This design was run with a modified .lib file in place of the original IHP SG13G2 PDK's. Gate delays, capacitances and power were changed (see the excerpt below), so these are not the results of the original IHP SG13G2. The PDK's .lef, .gds and wire RC files are unchanged.

===== src/rtl/tt_um_sequence_generator.sv =====
// tt_um_sequence_generator
// Serial pattern transmitter feeding the sequence detector tile. It captures a
// pattern byte and sends 1..8 bits LSB-first on uo_out[0]. Each bit has a
// one-cycle strobe. The block also drives busy/done flags and a running
// ones-count mod ONES_MOD, with a pulse on every wrap.
// Optional feature: define SEQGEN_LFSR_EN to add the PRBS7 (x^7+x^6+1) source.
//
// state   | meaning
// S_IDLE  | waiting for a start rise; all stream outputs quiet
// S_SHIFT | emitting captured pattern (or PRBS7), one bit per period
// S_GAP   | REPEAT_GAP idle cycles between repeated bursts, still busy
// S_DONE  | one-cycle done pulse, then back to S_IDLE
module tt_um_sequence_generator #(
    parameter int ONES_MOD   = 3,
    parameter int REPEAT_GAP = 0
) (
    input  logic       clk,
    input  logic       rst_n,
    input  logic       ena,
    input  logic [7:0] ui_in,
    input  logic [7:0] uio_in,
    output logic [7:0] uo_out,
    output logic [7:0] uio_out,
    output logic [7:0] uio_oe
);

    typedef enum logic [1:0] {S_IDLE, S_SHIFT, S_GAP, S_DONE} state_t;

    localparam bit         HAS_GAP  = (REPEAT_GAP > 0);
    localparam logic [3:0] GAP_LOAD = HAS_GAP ? 4'(REPEAT_GAP - 1) : 4'd0;

    state_t     state_q;
    logic       start_q;
    logic [7:0] pat_q;
    logic [2:0] len_q;
    logic [1:0] per_q;
    logic       rpt_q;
    logic [2:0] bit_idx_q;
    logic [2:0] per_cnt_q;
    logic [3:0] gap_cnt_q;
    logic [1:0] ones_q;
    logic       sdata_q;
    logic       bv_q;
    logic       busy_q;
    logic       done_q;
    logic       match_q;

    logic       start_rise_d;
    logic       boundary_d;
    logic       last_d;
    logic       cont_d;
    logic       gap_go_d;
    logic       cap_bit_d;
    logic       nxt_bit_d;
    logic [2:0] nxt_idx_d;
    logic [2:0] ones_cap_d;
    logic [2:0] ones_nxt_d;

    logic       unused_ok;
    assign unused_ok = &{1'b0, ena, uio_in[5]};

    // Per-bit down-counter reload: period of 1/2/4/8 cycles.
    function automatic logic [2:0] per_load(input logic [1:0] sel);
        case (sel)
            2'd0:    per_load = 3'd0;
            2'd1:    per_load = 3'd1;
            2'd2:    per_load = 3'd3;
            default: per_load = 3'd7;
        endcase
    endfunction

    // Ones counter step; bit 2 of the result flags a wrap (mod_match).
    function automatic logic [2:0] ones_step(input logic [1:0] cnt, input logic b);
        logic [2:0] inc;
        inc = {1'b0, cnt} + 3'd1;
        if (!b)
            ones_step = {1'b0, cnt};
        else if (inc == 3'(ONES_MOD))
            ones_step = 3'b100;
        else
            ones_step = {1'b0, inc[1:0]};
    endfunction

`ifdef SEQGEN_LFSR_EN
    logic       prbs_q;
    logic [6:0] lfsr_q;
    logic [6:0] seed_d;
    logic [6:0] lfsr_nxt_d;

    assign seed_d     = (ui_in[6:0] == 7'd0) ? 7'h7F : ui_in[6:0];
    assign lfsr_nxt_d = {lfsr_q[5:0], lfsr_q[6] ^ lfsr_q[5]};

    // PRBS7 register: seeded at capture, steps once per emitted bit.
    always_ff @(posedge clk) begin
        if (!rst_n) begin
            prbs_q <= 1'b0;
            lfsr_q <= 7'h7F;
        end else if (state_q == S_IDLE && start_rise_d) begin
            prbs_q <= uio_in[5];
            lfsr_q <= seed_d;
        end else if (state_q == S_SHIFT && boundary_d && cont_d) begin
            lfsr_q <= lfsr_nxt_d;
        end
    end
`endif

    // Decide what happens at the end of the current bit and which bit comes next.
    always_comb begin
        start_rise_d = uio_in[3] & ~start_q;
        boundary_d   = (per_cnt_q == 3'd0);
        last_d       = (bit_idx_q == len_q);
        nxt_idx_d    = last_d ? 3'd0 : bit_idx_q + 3'd1;
        nxt_bit_d    = pat_q[nxt_idx_d];
        cap_bit_d    = ui_in[0];
        cont_d       = 1'b0;
        gap_go_d     = 1'b0;
        if (!last_d) begin
            cont_d = 1'b1;
        end else if (rpt_q && uio_in[3]) begin
            if (HAS_GAP)
                gap_go_d = 1'b1;
            else
                cont_d = 1'b1;
        end
`ifdef SEQGEN_LFSR_EN
        // PRBS mode ignores len: keep going while start is held.
        if (prbs_q) begin
            nxt_bit_d = lfsr_nxt_d[0];
            cont_d    = uio_in[3];
            gap_go_d  = 1'b0;
        end
        if (uio_in[5])
            cap_bit_d = seed_d[0];
`endif
        ones_cap_d = ones_step(2'd0, cap_bit_d);
        ones_nxt_d = ones_step(ones_q, nxt_bit_d);
    end

    // Sequencer FSM with registered stream outputs.
    always_ff @(posedge clk) begin
        if (!rst_n) begin
            state_q   <= S_IDLE;
            start_q   <= 1'b0;
            pat_q     <= 8'd0;
            len_q     <= 3'd0;
            per_q     <= 2'd0;
            rpt_q     <= 1'b0;
            bit_idx_q <= 3'd0;
            per_cnt_q <= 3'd0;
            gap_cnt_q <= 4'd0;
            ones_q    <= 2'd0;
            sdata_q   <= 1'b0;
            bv_q      <= 1'b0;
            busy_q    <= 1'b0;
            done_q    <= 1'b0;
            match_q   <= 1'b0;
        end else begin
            start_q <= uio_in[3];
            bv_q    <= 1'b0;
            done_q  <= 1'b0;
            match_q <= 1'b0;
            unique case (state_q)
                S_IDLE: begin
                    sdata_q <= 1'b0;
                    busy_q  <= 1'b0;
                    if (start_rise_d) begin
                        pat_q     <= ui_in;
                        len_q     <= uio_in[2:0];
                        per_q     <= uio_in[7:6];
                        rpt_q     <= uio_in[4];
                        bit_idx_q <= 3'd0;
                        per_cnt_q <= per_load(uio_in[7:6]);
                        sdata_q   <= cap_bit_d;
                        bv_q      <= 1'b1;
                        busy_q    <= 1'b1;
                        ones_q    <= ones_cap_d[1:0];
                        match_q   <= ones_cap_d[2];
                        state_q   <= S_SHIFT;
                    end
                end
                S_SHIFT: begin
                    if (!boundary_d) begin
                        per_cnt_q <= per_cnt_q - 3'd1;
                    end else if (cont_d) begin
                        bit_idx_q <= nxt_idx_d;
                        per_cnt_q <= per_load(per_q);
                        sdata_q   <= nxt_bit_d;
                        bv_q      <= 1'b1;
                        ones_q    <= ones_nxt_d[1:0];
                        match_q   <= ones_nxt_d[2];
                    end else if (gap_go_d) begin
                        gap_cnt_q <= GAP_LOAD;
                        sdata_q   <= 1'b0;
                        state_q   <= S_GAP;
                    end else begin
                        sdata_q   <= 1'b0;
                        busy_q    <= 1'b0;
                        done_q    <= 1'b1;
                        state_q   <= S_DONE;
                    end
                end
                S_GAP: begin
                    if (gap_cnt_q != 4'd0) begin
                        gap_cnt_q <= gap_cnt_q - 4'd1;
                    end else begin
                        bit_idx_q <= nxt_idx_d;
                        per_cnt_q <= per_load(per_q);
                        sdata_q   <= nxt_bit_d;
                        bv_q      <= 1'b1;
                        ones_q    <= ones_nxt_d[1:0];
                        match_q   <= ones_nxt_d[2];
                        state_q   <= S_SHIFT;
                    end
                end
                S_DONE: begin
                    state_q <= S_IDLE;
                end
                default: begin
                    state_q <= S_IDLE;
                end
            endcase
        end
    end

    assign uo_out  = {1'b0, ones_q, match_q, done_q, busy_q, bv_q, sdata_q};
    assign uio_out = 8'h00;
    assign uio_oe  = 8'h00;

endmodule


===== config.mk =====
export PLATFORM = ihp-sg13g2
export DESIGN_NAME = tt_um_sequence_generator
export DESIGN_NICKNAME = d
export VERILOG_FILES = /design/src/rtl/tt_um_sequence_generator.sv
export SDC_FILE = /design/constraint.sdc
export NUM_CORES = 1
export LEC_CHECK = 0
export ABC_AREA = 1
export CORE_ASPECT_RATIO = 1.25
export CORE_UTILIZATION = 39
export DETAILED_ROUTE_END_ITERATION = 6
export DONT_BUFFER_PORTS = 1
export HOLD_SLACK_MARGIN = 0.15
export LIB_FILES = /design/modified/sg13g2_stdcell_typ_1p20V_25C.lib
export SYNTH_ARGS = -nofsm -noshare
export SYNTH_HDL_FRONTEND = slang
export SYNTH_SLANG_ARGS = --single-unit

===== constraint.sdc =====
create_clock -name clk -period 1.15 [get_ports clk]
set_input_delay 0.23 -clock clk [delete_from_list [all_inputs] [get_ports clk]]
set_output_delay 0.23 -clock clk [all_outputs]
set_load 0.01 [all_outputs]

===== ihp-sg13g2_excerpts/config.mk =====
# From ihp-sg13g2/config.mk (excerpt)
# A value set with ?= is a default, which the design's own settings replace.
export DONT_USE_CELLS += \
sg13g2_lgcp_1 \
sg13g2_sighold \
sg13g2_slgcp_1 \
sg13g2_dfrbp_2
export CORE_MARGIN ?= 17.5
export PLACE_DENSITY ?= 0.65
export MIN_ROUTING_LAYER    ?= Metal2
export MAX_ROUTING_LAYER    ?= Metal5

===== ihp-sg13g2_excerpts/tech.lef =====
# From ihp-sg13g2/lef/sg13g2_tech.lef (excerpt)
LAYER Metal1
  TYPE ROUTING ;
  DIRECTION HORIZONTAL ;
  PITCH 0.42 ;
  WIDTH 0.16 ;
END Metal1
LAYER Metal2
  TYPE ROUTING ;
  DIRECTION VERTICAL ;
  PITCH 0.48 ;
  WIDTH 0.20 ;
END Metal2
LAYER Metal3
  TYPE ROUTING ;
  DIRECTION HORIZONTAL ;
  PITCH 0.42 ;
  WIDTH 0.20 ;
END Metal3
LAYER Metal4
  TYPE ROUTING ;
  DIRECTION VERTICAL ;
  PITCH 0.48 ;
  WIDTH 0.20 ;
END Metal4
LAYER Metal5
  TYPE ROUTING ;
  DIRECTION HORIZONTAL ;
  PITCH 0.42 ;
  WIDTH 0.20 ;
END Metal5
# From ihp-sg13g2/lef/sg13g2_stdcell.lef (excerpt)
SITE CoreSite
  CLASS CORE ;
  SIZE 0.48 BY 3.78 ;
END CoreSite

===== ihp-sg13g2_excerpts/setRC.tcl =====
# From ihp-sg13g2/setRC.tcl (excerpt)
# Resistance in kohm and capacitance in pF, per um of wire. Final timing uses extracted values instead.
set_layer_rc -layer Metal2 -resistance 2.53519E-03 -capacitance 1.69121E-04
set_layer_rc -layer Metal3 -resistance 1.54329E-03 -capacitance 1.82832E-04
set_layer_rc -layer Metal4 -resistance 6.31424E-04 -capacitance 1.66454E-04
set_layer_rc -layer Metal5 -resistance 6.84051E-04 -capacitance 8.57431E-05
set_wire_rc -signal -resistance 2.07259E-03 -capacitance 1.73072E-04
set_wire_rc -clock -resistance 2.48603E-03 -capacitance 1.44812E-04

===== ihp-sg13g2_excerpts/modified/cells.lib =====
/* modified .lib (not the original values) */
/* Excerpt of the modified library that the flow read. It holds, for a selection of cell families,
   the type with the most instances after synthesis of run 1. It also covers part of the worst setup
   path after synthesis of run 1. Delay tables are given for some arcs of that path, cut to the rows
   and columns near its slews and loads. Of an arc's conditions, only those that set its delay on
   the path are kept. Further tables are examples, with their first few index points only.
   Everything else is left out. */
/* /design/modified/sg13g2_stdcell_typ_1p20V_25C.lib (modified) */
library (sg13g2_stdcell_typ_1p20V_25C) {
  delay_model : table_lookup;
  capacitive_load_unit (1,pf);
  leakage_power_unit : "1pW";
  time_unit : "1ns";
  voltage_unit : "1V";
  nom_voltage : 1.2;
  power_lut_template (POWER_7x7ds1) {
    variable_1 : input_transition_time;
    variable_2 : total_output_net_capacitance;
  }
  lu_table_template (TIMING_DELAY_7x7ds1) {
    variable_1 : input_net_transition;
    variable_2 : total_output_net_capacitance;
  }
  power_lut_template (passive_POWER_7x1ds1) {
    variable_1 : input_transition_time;
  }
  cell (sg13g2_a21oi_1) {
    area : 9.072;
    cell_leakage_power : 232.388;
    pin (Y) {
      direction : "output";
      function : "!((A1*A2)+B1)";
      timing () {
        related_pin : "B1";
        timing_sense : negative_unate;
        timing_type : combinational;
        when : "(A1 * !A2)";
        cell_rise (TIMING_DELAY_7x7ds1) {
          index_1 ("0.0186, 0.0966");
          index_2 ("0.001, 0.0234, 0.039");
          values ( \
            "0.0292062, 0.117402, 0.177184", \
            "0.047173, 0.140659, 0.200604" \
          );
        }
      }
      internal_power () {
        related_pin : "B1";
        rise_power (POWER_7x7ds1) {
          index_1 ("0.0186, 0.0966, 0.174");
          index_2 ("0.001, 0.0234");
          values ( \
            "0.00222683, 0.00267113", \
            "0.0021678, 0.00242401", \
            "0.00232072, 0.002348" \
          );
        }
      }
    }
    pin (A1) {
      direction : "input";
      capacitance : 0.00268239;
    }
    pin (A2) {
      direction : "input";
      capacitance : 0.00271405;
    }
    pin (B1) {
      direction : "input";
      capacitance : 0.00256168;
    }
  }
  cell (sg13g2_and2_1) {
    area : 9.072;
    cell_leakage_power : 217.424;
    pin (X) {
      direction : "output";
      function : "(A*B)";
      timing () {
        related_pin : "A";
        timing_sense : positive_unate;
        timing_type : combinational;
        cell_rise (TIMING_DELAY_7x7ds1) {
          index_1 ("0.0186, 0.0966, 0.174");
          index_2 ("0.001, 0.0234, 0.039");
          values ( \
            "0.0450823, 0.0918558, 0.121574", \
            "0.0669713, 0.114407, 0.144073", \
            "0.0813355, 0.129333, 0.159153" \
          );
        }
      }
    }
    pin (A) {
      direction : "input";
      capacitance : 0.00254256;
    }
    pin (B) {
      direction : "input";
      capacitance : 0.00253612;
    }
  }
  cell (sg13g2_buf_1) {
    area : 7.2576;
    cell_leakage_power : 173.198;
    pin (X) {
      direction : "output";
      function : "A";
      timing () {
        related_pin : "A";
        timing_sense : positive_unate;
        timing_type : combinational;
        cell_rise (TIMING_DELAY_7x7ds1) {
          index_1 ("0.0186, 0.0966");
          index_2 ("0.001, 0.0234, 0.039");
          values ( \
            "0.0392637, 0.0910989, 0.125524", \
            "0.0655497, 0.11789, 0.152371" \
          );
        }
      }
    }
    pin (A) {
      direction : "input";
      capacitance : 0.00258026;
    }
  }
  cell (sg13g2_dfrbpq_1) {
    area : 48.9888;
    cell_leakage_power : 924.034;
    pin (Q) {
      direction : "output";
      function : "IQ";
      timing () {
        related_pin : "CLK";
        timing_sense : non_unate;
        timing_type : rising_edge;
        cell_rise (TIMING_DELAY_7x7ds1) {
          index_1 ("0.0186, 0.0966, 0.174");
          index_2 ("0.001, 0.0234, 0.039");
          values ( \
            "0.123486, 0.175029, 0.209249", \
            "0.153168, 0.205165, 0.239476", \
            "0.173446, 0.225348, 0.25965" \
          );
        }
      }
    }
    pin (CLK) {
      direction : "input";
      capacitance : 0.00351749;
      internal_power () {
        rise_power (passive_POWER_7x1ds1) {
          index_1 ("0.0186, 0.0966, 0.174");
          values ( \
            "0.00994212, 0.00959445, 0.00961821" \
          );
        }
      }
    }
    pin (D) {
      direction : "input";
      capacitance : 0.00180292;
    }
    pin (RESET_B) {
      direction : "input";
      capacitance : 0.00646006;
    }
    ff (IQ,IQN) {
      clear : "RESET_B'";
      clocked_on : "CLK";
      next_state : "D";
    }
  }
  cell (sg13g2_inv_1) {
    area : 5.4432;
    cell_leakage_power : 64.8933;
    pin (Y) {
      direction : "output";
      function : "!(A)";
      timing () {
        related_pin : "A";
        timing_sense : negative_unate;
        timing_type : combinational;
        cell_rise (TIMING_DELAY_7x7ds1) {
          index_1 ("0.0186, 0.0966");
          index_2 ("0.001, 0.0234");
          values ( \
            "0.0127501, 0.0526361", \
            "0.0246967, 0.078975" \
          );
        }
      }
      internal_power () {
        related_pin : "A";
        rise_power (POWER_7x7ds1) {
          index_1 ("0.0186, 0.0966");
          index_2 ("0.001, 0.0234, 0.039");
          values ( \
            "0.00208017, 0.00267497, 0.00266679", \
            "0.00207955, 0.00234386, 0.00244889" \
          );
        }
      }
    }
    pin (A) {
      direction : "input";
      capacitance : 0.00361299;
    }
  }
  cell (sg13g2_nand2_1) {
    area : 7.2576;
    cell_leakage_power : 144.617;
    pin (Y) {
      direction : "output";
      function : "!(A*B)";
      timing () {
        related_pin : "A";
        timing_sense : negative_unate;
        timing_type : combinational;
        cell_fall (TIMING_DELAY_7x7ds1) {
          index_1 ("0.0186, 0.0966");
          index_2 ("0.001, 0.0234");
          values ( \
            "0.0244209, 0.100555", \
            "0.0428743, 0.134135" \
          );
        }
      }
      timing () {
        related_pin : "B";
        timing_sense : negative_unate;
        timing_type : combinational;
        cell_fall (TIMING_DELAY_7x7ds1) {
          index_1 ("0.0186, 0.0966, 0.174");
          index_2 ("0.001, 0.0234, 0.039");
          values ( \
            "0.0283993, 0.103822, 0.155406", \
            "0.0483525, 0.133699, 0.185918", \
            "0.0599167, 0.159051, 0.213842" \
          );
        }
      }
    }
    pin (A) {
      direction : "input";
      capacitance : 0.00369399;
    }
    pin (B) {
      direction : "input";
      capacitance : 0.00381199;
    }
  }
  cell (sg13g2_nor2_1) {
    area : 7.2576;
    cell_leakage_power : 155.896;
    pin (Y) {
      direction : "output";
      function : "!(A+B)";
      timing () {
        related_pin : "B";
        timing_sense : negative_unate;
        timing_type : combinational;
        cell_fall (TIMING_DELAY_7x7ds1) {
          index_1 ("0.0186, 0.0966, 0.174");
          index_2 ("0.001, 0.0234, 0.039");
          values ( \
            "0.0225969, 0.0759528, 0.111457", \
            "0.0444924, 0.123374, 0.161907", \
            "0.0561799, 0.158782, 0.204134" \
          );
        }
      }
    }
    pin (A) {
      direction : "input";
      capacitance : 0.0035576;
    }
    pin (B) {
      direction : "input";
      capacitance : 0.0034153;
    }
  }
  cell (sg13g2_o21ai_1) {
    area : 9.072;
    cell_leakage_power : 192.493;
    pin (Y) {
      direction : "output";
      function : "!((A1+A2)*B1)";
      timing () {
        related_pin : "A1";
        timing_sense : negative_unate;
        timing_type : combinational;
        cell_rise (TIMING_DELAY_7x7ds1) {
          index_1 ("0.0186, 0.0966");
          index_2 ("0.001, 0.0234, 0.039");
          values ( \
            "0.0501311, 0.16772, 0.248238", \
            "0.0715112, 0.192024, 0.272754" \
          );
        }
      }
    }
    pin (A1) {
      direction : "input";
      capacitance : 0.00367499;
    }
    pin (A2) {
      direction : "input";
      capacitance : 0.00364125;
    }
    pin (B1) {
      direction : "input";
      capacitance : 0.0034985;
    }
  }
  cell (sg13g2_tiehi) {
    area : 7.2576;
    cell_leakage_power : 67.3567;
    pin (L_HI) {
      direction : "output";
      function : "1";
    }
  }
  cell (sg13g2_xnor2_1) {
    area : 14.5152;
    cell_leakage_power : 270.726;
    pin (Y) {
      direction : "output";
      function : "!(A^B)";
      timing () {
        related_pin : "B";
        timing_sense : positive_unate;
        timing_type : combinational;
        when : "A";
        cell_fall (TIMING_DELAY_7x7ds1) {
          index_1 ("0.0186, 0.0966, 0.174");
          index_2 ("0.001, 0.0234");
          values ( \
            "0.0525161, 0.119129", \
            "0.0758893, 0.144263", \
            "0.091066, 0.160285" \
          );
        }
      }
    }
    pin (A) {
      direction : "input";
      capacitance : 0.00517205;
    }
    pin (B) {
      direction : "input";
      capacitance : 0.00468125;
    }
  }
}

Results with the modified .lib:
Use of the excerpt's cells after synthesis of run 1.
Cells by type: inv_1 (number 51, area 277.6 µm²); a21oi_1 (number 40, area 362.9 µm²); dfrbpq_1 (number 34, area 1665.6 µm²); buf_1 (number 28, area 203.2 µm²); o21ai_1 (number 27, area 244.9 µm²); nand2_1 (number 22, area 159.7 µm²); nor2_1 (number 15, area 108.9 µm²); xnor2_1 (number 4, area 58.1 µm²); and2_1 (number 2, area 18.1 µm²); tiehi (number 1, area 7.3 µm²); types not in the excerpt (18) (number 44, area 451.7 µm²); total (number 268, area 3558.0 µm²).

Worst setup path after synthesis of run 1, arc by arc. Ideal clock, no wire load.

Kind: register to register. Launch clock arrival: 0.0000 ns.

Arc by arc: dfrbpq_1 (arc CLK -> Q, edges rise -> rise, input transition 0.0000 ns, fanout 5, load capacitance 0.0212 pF, arc delay 0.1628 ns, arrival at the output 0.1628 ns); nand2_1 (arc B -> Y, edges rise -> fall, input transition 0.0748 ns, fanout 2, load capacitance 0.0084 pF, arc delay 0.0700 ns, arrival at the output 0.2328 ns); xnor2_1 (arc B -> Y, edges fall -> fall, input transition 0.0526 ns, fanout 4, load capacitance 0.0127 pF, arc delay 0.0979 ns, arrival at the output 0.3307 ns); a21oi_1 (arc B1 -> Y, edges fall -> rise, input transition 0.0682 ns, fanout 4, load capacitance 0.0128 pF, arc delay 0.0888 ns, arrival at the output 0.4195 ns); nor2_1 (arc B -> Y, edges rise -> fall, input transition 0.0898 ns, fanout 1, load capacitance 0.0036 pF, arc delay 0.0513 ns, arrival at the output 0.4708 ns); inv_1 (arc A -> Y, edges fall -> rise, input transition 0.0334 ns, fanout 1, load capacitance 0.0038 pF, arc delay 0.0202 ns, arrival at the output 0.4910 ns); nand2_1 (arc A -> Y, edges rise -> fall, input transition 0.0164 ns, fanout 1, load capacitance 0.0037 pF, arc delay 0.0329 ns, arrival at the output 0.5239 ns); nand2_1 (arc B -> Y, edges fall -> rise, input transition 0.0291 ns, fanout 3, load capacitance 0.0101 pF, arc delay 0.0461 ns, arrival at the output 0.5700 ns); nand2_1 (arc A -> Y, edges rise -> fall, input transition 0.0452 ns, fanout 4, load capacitance 0.0128 pF, arc delay 0.0735 ns, arrival at the output 0.6435 ns); nor2_1 (arc B -> Y, edges fall -> rise, input transition 0.0699 ns, fanout 1, load capacitance 0.0040 pF, arc delay 0.0712 ns, arrival at the output 0.7147 ns); nand2_1 (arc B -> Y, edges rise -> fall, input transition 0.0627 ns, fanout 1, load capacitance 0.0027 pF, arc delay 0.0457 ns, arrival at the output 0.7604 ns); a21oi_1 (arc A2 -> Y, edges fall -> rise, input transition 0.0293 ns, fanout 1, load capacitance 0.0018 pF, arc delay 0.0419 ns, arrival at the output 0.8023 ns).

Data arrival time: 0.8023 ns. Required time: 1.0559 ns. Slack: 0.2536 ns.

Results with the modified .lib:
==> results of run 1 <==
[path summary, 6_finish.rpt]
| path | from | to | slack (ps) | depth (start not counted) |
|---|---|---|---|---|
| worst max-delay path | bit_idx_q[0] | bit_idx_q[0] | 80 | 9 |
| worst min-delay path | ui_in[5] | pat_q[5] | 170 | 2 |
| worst max register to register | bit_idx_q[0] | bit_idx_q[0] | 80 | 9 |
| worst min register to register | pat_q[3] | pat_q[3] | 210 | 2 |
[kinds of logic (layout without fill, tap and decap cells)]
group	count (synthesis)	in the layout	synth area share
xor gates and xnor gates	5	5	0.0204
AOI/OAI and AO/OA	73	73	0.193
other	2	51	0.00408
and+or+nand+nor	73	73	0.174
DFF	34	34	0.468
buffers and inverters	81	98	0.140
[cell type report]
| class | count | area, um2 | area share |
|---|---|---|---|
| flip-flops and latches | 34 | 1670 | 0.392 |
| multi-input cells | 151 | 1380 | 0.326 |
| repair buffers | 30 | 372 | 0.0875 |
| tie cells | 51 | 370 | 0.0871 |
| inverters | 53 | 296 | 0.0696 |
| clock buffers | 9 | 131 | 0.0307 |
| clock inverters | 6 | 32.7 | 0.00768 |
[flip-flops by register name, indices dropped and copies added, names as in the netlist, 2 cells and up]
signal and count:
bit_idx_q 3, pat_q 8, per_cnt_q 3, len_q 3, ones_q 2, gap_cnt_q 4, state_q 2, per_q 2
[power groups by stage]
stage / Clock (uW) / Combinational, uW / Sequential [uW]
after floorplan: 0 / 358 / 1590
after global placement: 0 / 393 / 1600
after detailed placement: 0 / 396 / 1610
after CTS: 692 / 441 / 1590
after global routing: 739 / 513 / 1600
final: 667 / 456 / 1590
[cells in the final DEF (no fill, tap or decap)]
master         count
nand3_1           11
tielo             17
xor2_1             1
nor2_1            15
a21oi_2            3
nand2b_1           8
inv_2              1
a221oi_1           1
nand2_1           22
inv_4              1
dfrbpq_1          34
and3_1             1
inv_1             57
buf_1             13
nor2_2             2
nor2b_1            2
nor3_2             1
xnor2_1            4
nor4_1             3
tiehi             34
nand2_2            1
nor3_1             4
dlygate4sd3_1     17
and2_1             2
o21ai_1           27
nand4_1            1
a21oi_1           39
buf_4              9
a22oi_1            1
a21o_1             2
[worst max-delay path, delay by kind of cell, from the launching register on]
kind,cells,cell delay (ps)
AOI/OAI and AO/OA,3,220
and+or+nand+nor,4,420
buffers and inverters,1,40
DFF,1,180
xor gates and xnor gates,1,110
[metal layers]
metal | GRT usage | part of all wire | vias to the layer above
Metal3 | 0.0700 | 0.36 | 27
Metal4 | 0 | 0.028 | 0
Metal5 | 0 | 0 | -
Metal2 | 0.157 | 0.61 | 726
Metal1 | - | - | 941
[through the flow]
stage,worst slack (ps),instance area [um2],cells
after floorplan,254,3910,317
after global placement,102,3780,298
after detailed placement,91.2,3780,298
after CTS,18.6,4170,327
after global routing,1.95,4250,334
final,77.9,4250,334
[timing repair]
| item | in CTS | in global routing |
|---|---|---|
| gates resized for setup | 0 | 1 |
| setup buffers | 0 | 0 |
| hold buffers | 14 | 3 |
| endpoints found under the hold margin | 26 | 3 |
| endpoints found under the setup margin | 0 | 3 |
==> qor.yml, run 1 <==
ios: 43
antenna_found_initial: 0
synth_common_cells: "51 x inv_1, 40 x a21oi_1, 34 x dfrbpq_1"
antennaDiodeCount: 0
ys_ff_latch: 34
clkPwrFrac: 0.246
drv_fanout: 0
rows: 27
clk_pin_slew_ps: 40
fill_cells: 542
area_growth_pct: 19.5
fmax_mhz: 933
syn_inst: 268
post_drt_wl_per_cell_um: 19.3
drc: 0
rsz0062_at_grt: "false"
drt_iter0_drc: 61
crit_type: "flip-flop to flip-flop"
cts_made_buffers: 9
synth_area_um2: 3560
ys_types: 28
min_path_type: "primary input to flip-flop"
routed-via-count: 1694
path_max_fanout: 7
wl_metal3_um: 2330
required_ps: 1230
powerDensity_nw_per_um2: 638
slew_headroom: 0.893
grtUsageTotal: 0.0542
leakage_uw: 0.362
metal4_length_um: 178
htreeDepth: 3
grt_pass1_wl_um: 9870
taps: 0
worstMarginPinSlew_ps: 268
total_power_uw: 2710
outcome: "finished clean"
detail-route-antenna-nets: 0
die_w_um: 120
hold_violations: 0
ctsLongestPathBuffers: 2
drt-total-wl_um: 6440
insertion_delay_ps: 180
portBuffers: 0
cpMaxStageDelayCell: "nand3_1"
clock_skew_ps: 2.73
whs_ps: 167
synth_ff_type: "dfrbpq_1"
post-route-min-period_ps: 1070
start_util: 0.410
gp_congestion: 0.455
comb_power_share: 0.168
cp_common_cell: "a21oi_2"
core-area_um2: 8670
synth_most_common_cell: "inv_1"
worstPathCellList: "xnor2_1, nand3_1, a21oi_2, nor2_2, a22oi_1, nand2_2, inv_4, a21oi_2, nor3_2"
yosys_warnings: 1
clock_sinks: 34
synthTopCellsByArea: "dfrbpq_1 47%, a21oi_1 10%, inv_1 7.8%"
ys_seq_area_frac: 0.468
setup-violations-final: 0
die_y_um: 142
finalCritPeriodShare: 0.932
dp_hpwl_um: 4780
p_int_uw: 2040
grt_pass1_vias: 1581
synth_top_area_share: 0.468
critPathCaptureType: "flip-flop"
switchingPower_uw: 672
slowest_delay_ps: 190
grt_max_degree: 24
cp-start-kind: "flip-flop"
peakVddDrop_uv: 2030
final_nets: 349
maxSlewViolCount: 0
final.setup.tns_ps: 0
metal2Wirelength_um: 3940
finish.utilization: 0.490
synth.largest_area_cell: "dfrbpq_1"
firstDrtPassIters: 4
grt-ovfl-total: 0
power_frac_seq: 0.586
crit_arrival_ps: 1150
cts_root_buffer: "buf_4"
p_sw_frac: 0.247
drive_above_1_share: 0.0539
avgSynthCellArea_um2: 13.3
maxCapViolCount: 0
cts_tree: "built"
dieArea_um2: 17100
via_per_inst: 5.07
Power figures use the tool's default switching activity.
==> inputs of run 2 (changes only) <==
Settings changed: CTS_BUF_LIST set to sg13g2_buf_8.
Clock period 1.15 ns to 1.2 ns, I/O delays scaled along.
Results with the modified .lib:
==> qor.yml, run 2 (same netlist as run 1, synthesis figures left out) <==
outcome: "finished clean"  # unchanged
peakVddDrop_uv: 5480  # was 2030 uV
antennaDiodeCount: 0  # unchanged
drive_above_1_share: 0.0547  # was 0.0539
antenna_found_initial: 0  # unchanged
layout_commonest_cell: "inv_1"  # unchanged
portBuffers: 0  # unchanged
grt_max_degree: 27  # was 24
worst_r2r_startpoint: "bit_idx_q[1]"  # was bit_idx_q[0]
start_util: 0.410  # unchanged
dpl_cell_area_um2: 3760  # was 3780 um2
post-route-min-period_ps: 1070  # about the same
setup_slack_ps: 127  # was 77.9 ps
clk_pin_slew_ps: 20  # was 40 ps
firstDrtPassIters: 4  # unchanged
regMostFlops: "pat_q"  # unchanged
fmax_mhz: 932  # was 933 MHz
area_growth_pct: 12.6  # was 19.5%
hold_violations: 0  # unchanged
final.setup.tns_ps: 0  # unchanged
maxSlewViolCount: 0  # unchanged
rsz0062_at_grt: "false"  # unchanged
ctsLongestPathBuffers: 2  # unchanged
htreeDepth: 3  # unchanged
finalCritPeriodShare: 0.894  # was 0.932
gp_congestion: 0.456  # was 0.455
fill_cells: 553  # was 542
dp_hpwl_um: 4960  # was 4780 um
cts_made_buffers: 9  # unchanged
rows: 27  # unchanged
hold_buffers: 0  # was 14
cts_setup_buffers: 0  # unchanged
dp_slack_ps: 113  # was 91.2 ps
grt_pass1_vias: 1557  # was 1,581
drc: 0  # unchanged
required_ps: 1240  # was 1230 ps
path_max_fanout: 5  # was 7
insertion_delay_ps: 140  # was 180 ps
final_nets: 326  # was 349
routed-via-count: 1634  # was 1,694
post_drt_wl_per_cell_um: 20.0  # was 19.3 um
min_path_type: "primary input to flip-flop"  # unchanged
leakage_uw: 0.374  # was 0.362 uW
powerDensity_nw_per_um2: 727  # was 638 nW/um2
finish.utilization: 0.462  # was 0.490
dieArea_um2: 17100  # unchanged
grtUsageTotal: 0.0537  # was 0.0542
cts_resized: 0  # unchanged
startpoint: "bit_idx_q[1]"  # was bit_idx_q[0]
hold_start: "uio_in[3]"  # was ui_in[5]
final_cell_area_um2: 4010  # was 4250 um2
worstMarginPinSlew_ps: 267  # was 268 ps
whs_ps: 168  # was 167 ps
drv_fanout: 0  # unchanged
via_per_inst: 5.25  # was 5.07
grt-ovfl-total: 0  # unchanged
crit_arrival_ps: 1110  # was 1150 ps
critPathCaptureType: "flip-flop"  # unchanged
setup-violations-final: 0  # unchanged
largestRegisters: "pat_q x8, gap_cnt_q x4"  # unchanged
cp-start-kind: "flip-flop"  # unchanged
taps: 0  # unchanged
grt_pass1_wl_um: 9790  # was 9870 um
ios: 43  # unchanged
final_cell_mix: "57 x inv_1, 40 x a21oi_1, 34 x dfrbpq_1, 34 x tiehi, 27 x o21ai_1"  # was 57 x inv_1, 39 x a21oi_1, 34 x dfrbpq_1, 34 x tiehi, 27 x o21ai_1
cts_root_buffer: "buf_8"  # was buf_4
slew_headroom: 0.894  # was 0.893
drt-total-wl_um: 6220  # was 6440 um
crit_type: "flip-flop to flip-flop"  # unchanged
die_w_um: 120  # unchanged
clock_skew_ps: 1.92  # was 2.73 ps
drt_iter0_drc: 91  # was 61
core-area_um2: 8670  # unchanged
cts_tree: "built"  # unchanged
die_y_um: 142  # unchanged
clock_sinks: 34  # unchanged
detail-route-antenna-nets: 0  # unchanged
maxCapViolCount: 0  # unchanged
largest_register_ff_count: 8  # unchanged
[run 2: cell types whose count changed in the layout (fill, tap and decap cells not counted)]
cell,before,now
dlygate4sd3_1,17,0
a21oi_2,3,2
a21oi_1,39,40
buf_4,9,0
buf_8,0,9
buf_1,13,7
[run 2: through the flow]
| stage | cells | power (uW) |
|---|---|---|
| finish | 311 | 2910 |
| global route | 311 | 3050 |
| CTS | 311 | 2930 |
| detailed placement | 296 | 1920 |
| global placement | 296 | 1910 |
| floorplan | 317 | 1860 |
[run 2: final timing paths]
check | end | slack (ps) | cells past startpoint
max reg2reg | ones_q[0] | 130 | 11
min reg2reg | pat_q[0] | 210 | 2
max | ones_q[0] | 130 | 11
min | start_q | 170 | 1
[run 2: cell type report]
type | instances | area (um2) | share of cell area
Clock buffer | 9 | 212 | 0.0530
Sequential cell | 34 | 1670 | 0.416
Clock inverter | 6 | 32.7 | 0.00815
Tie cell | 51 | 370 | 0.0924
Multi-Input combinational cell | 151 | 1380 | 0.344
Timing Repair Buffer | 7 | 50.8 | 0.0127
Inverter | 53 | 296 | 0.0738
[run 2: power breakdown]
part	switching, uW	internal (uW)
Clock	383	611
Combinational	260	132
Sequential	48.2	1480
Total	691	2220
[run 2: metal layers]
metal   part of all wire  up-vias  GRT usage  wire, um
Metal2              0.62      706      0.155      3870
Metal3              0.36       29     0.0696      2220
Metal1                 -      899          -         -
Metal4             0.021        0          0       133
Metal5                 0        -          0         0
[run 2: critical path: stages (launching register included)]
cell,delay (ps)
dfrbpq_1,190
nand2_1,80
xnor2_1,110
a21oi_1,130
nor2_1,60
inv_1,20
nand2_1,40
nand2_1,70
nand2_1,100
a21oi_1,80
nand2_1,50
a21oi_1,40
==> inputs of run 3 (changes only) <==
==> constraint.sdc (replaced) <==
create_clock -name clk -period 1.2 [get_ports clk]
set_input_delay 0.3 -clock clk [delete_from_list [all_inputs] [get_ports clk]]
set_output_delay 0.3 -clock clk [all_outputs]
set_load 0.01 [all_outputs]
Results with the modified .lib:
==> qor.yml, run 3 (same netlist as run 1, synthesis figures left out) <==
grt_pass1_vias: 1606  # was 1,557
hold_path_depth: 2  # was 1
hold_buffers: 0  # unchanged
finalCritPeriodShare: 0.877  # was 0.894
reg2reg_depth: 11  # unchanged
antennaDiodeCount: 0  # unchanged
powerDensity_nw_per_um2: 720  # was 727 nW/um2
portBuffers: 0  # unchanged
cts_root_buffer: "buf_8"  # unchanged
comb_power_share: 0.133  # was 0.134
ios: 43  # unchanged
cts_tree: "built"  # unchanged
p_sw_frac: 0.231  # was 0.237
final.setup.tns_ps: 0  # unchanged
min_path_type: "flip-flop to flip-flop"  # was primary input to flip-flop
dp_hpwl_um: 4800  # was 4960 um
switchingPower_uw: 668  # was 691 uW
drive_above_1_share: 0.0545  # was 0.0547
cts_made_buffers: 9  # unchanged
hold_start: "pat_q[1]"  # was uio_in[3]
outcome: "finished clean"  # unchanged
path_max_fanout: 5  # unchanged
die_y_um: 142  # unchanged
maxSlewViolCount: 0  # unchanged
hold_violations: 0  # unchanged
layout_commonest_cell: "inv_1"  # unchanged
die_w_um: 120  # unchanged
htreeDepth: 3  # unchanged
grt_max_degree: 27  # unchanged
fmax_mhz: 950  # was 932 MHz
grt_pass1_wl_um: 9660  # was 9790 um
post_drt_wl_per_cell_um: 19.1  # was 20.0 um
r2r-end: "ones_q[1]"  # was ones_q[0]
clk_pin_slew_ps: 20  # about the same
ctsLongestPathBuffers: 2  # unchanged
start_util: 0.410  # unchanged
largestRegisters: "pat_q x8, gap_cnt_q x4"  # unchanged
drv_fanout: 0  # unchanged
final_nets: 327  # was 326
core-area_um2: 8670  # unchanged
leakage_uw: 0.369  # was 0.374 uW
insertion_delay_ps: 130  # was 140 ps
grtUsageTotal: 0.0521  # was 0.0537
largest_register_ff_count: 8  # unchanged
crit_type: "flip-flop to flip-flop"  # unchanged
drc: 0  # unchanged
crit_arrival_ps: 1090  # was 1110 ps
startpoint: "bit_idx_q[1]"  # unchanged
clock_skew_ps: 2.32  # was 1.92 ps
power_frac_seq: 0.528  # was 0.524
rsz0062_at_grt: "false"  # unchanged
firstDrtPassIters: 4  # unchanged
final_cell_mix: "57 x inv_1, 40 x a21oi_1, 34 x dfrbpq_1, 34 x tiehi, 27 x o21ai_1"  # unchanged
area_growth_pct: 12.8  # was 12.6%
cts_resized: 0  # unchanged
whs_ps: 209  # was 168 ps
regMostFlops: "pat_q"  # unchanged
finish.utilization: 0.463  # was 0.462
dieArea_um2: 17100  # unchanged
antenna_found_initial: 0  # unchanged
required_ps: 1240  # about the same
metal4_length_um: 236  # was 133 um
grt-ovfl-total: 0  # unchanged
clkPwrFrac: 0.339  # was 0.341
drt-total-wl_um: 5950  # was 6220 um
rrSetupSlack_ps: 150  # was 130 ps
rows: 27  # unchanged
metal2Wirelength_um: 3610  # was 3870 um
maxCapViolCount: 0  # unchanged
peakVddDrop_uv: 5620  # was 5480 uV
wl_metal3_um: 2110  # was 2220 um
min_to: "pat_q[1]"  # was start_q
critPathCaptureType: "flip-flop"  # unchanged
worst_r2r_startpoint: "bit_idx_q[1]"  # unchanged
worstMarginPinSlew_ps: 251  # was 267 ps
clock_sinks: 34  # unchanged
cts_setup_buffers: 0  # unchanged
post-route-min-period_ps: 1050  # was 1070 ps
cp-start-kind: "flip-flop"  # unchanged
detail-route-antenna-nets: 0  # unchanged
slew_headroom: 0.900  # was 0.894
p_int_uw: 2220  # about the same
routed-via-count: 1592  # was 1,634
gp_congestion: 0.455  # was 0.456
via_per_inst: 5.10  # was 5.25
fill_cells: 572  # was 553
setup-violations-final: 0  # unchanged
taps: 0  # unchanged
drt_iter0_drc: 92  # was 91
[run 3: cell count changes in the layout (fill, tap and decap cells not counted), sizes merged]
cell  previous run  this run
buf             16        17
[run 3: final cells by class]
class                      count  area [um2]  area share
tie                           51         370      0.0922
sequential                    34        1670       0.415
inverter                      53         296      0.0737
clock inverter                 6        32.7     0.00814
multi-input combinational    151        1380       0.344
clock buffer                   9         212      0.0529
timing repair buffer           8        58.1      0.0145
[run 3: worst max-delay path by stage]
stage	slack [ps]	endpoint	cells after the start
2_1_floorplan	300	ones_q[1]	11
6_report	150	ones_q[1]	11
5_1_grt	30	ones_q[1]	11
4_1_cts	130	ones_q[1]	11
3_5_place_dp	150	ones_q[1]	11
3_3_place_gp	140	ones_q[1]	11
[run 3: critical path, stage by stage (launching register included)]
cell	delay, ps
dfrbpq_1	180
nand2_1	80
xnor2_1	110
a21oi_1	120
nor2_1	60
inv_1	20
nand2_1	40
nand2_1	60
nand2_1	90
nor2_1	80
nand2_1	50
a21oi_1	50
[run 3: metrics by stage]
stage	worst slack (ps)	cell area, um2	total power (uW)	std cells
2_1_floorplan	304	3910	1860	317
3_3_place_gp	143	3770	1910	297
3_5_place_dp	146	3770	1920	297
4_1_cts	134	4010	2910	312
5_1_grt	25.3	4010	3040	312
6_report	148	4010	2890	312
[run 3: layer usage]
| metal | global-route usage | up-vias | part of all wire |
|---|---|---|---|
| Metal2 | 0.149 | 650 | 0.61 |
| Metal4 | 0 | 0 | 0.040 |
| Metal3 | 0.0689 | 42 | 0.35 |
| Metal1 | - | 900 | - |
| Metal5 | 0 | - | 0 |
[run 3: power by group through the flow]
stage / sequential [uW] / combinational (uW) / clock (uW)
2_1_floorplan: 1520 / 343 / 0
3_3_place_gp: 1540 / 377 / 0
3_5_place_dp: 1540 / 382 / 0
4_1_cts: 1530 / 384 / 1000
5_1_grt: 1530 / 446 / 1060
6_report: 1530 / 385 / 980
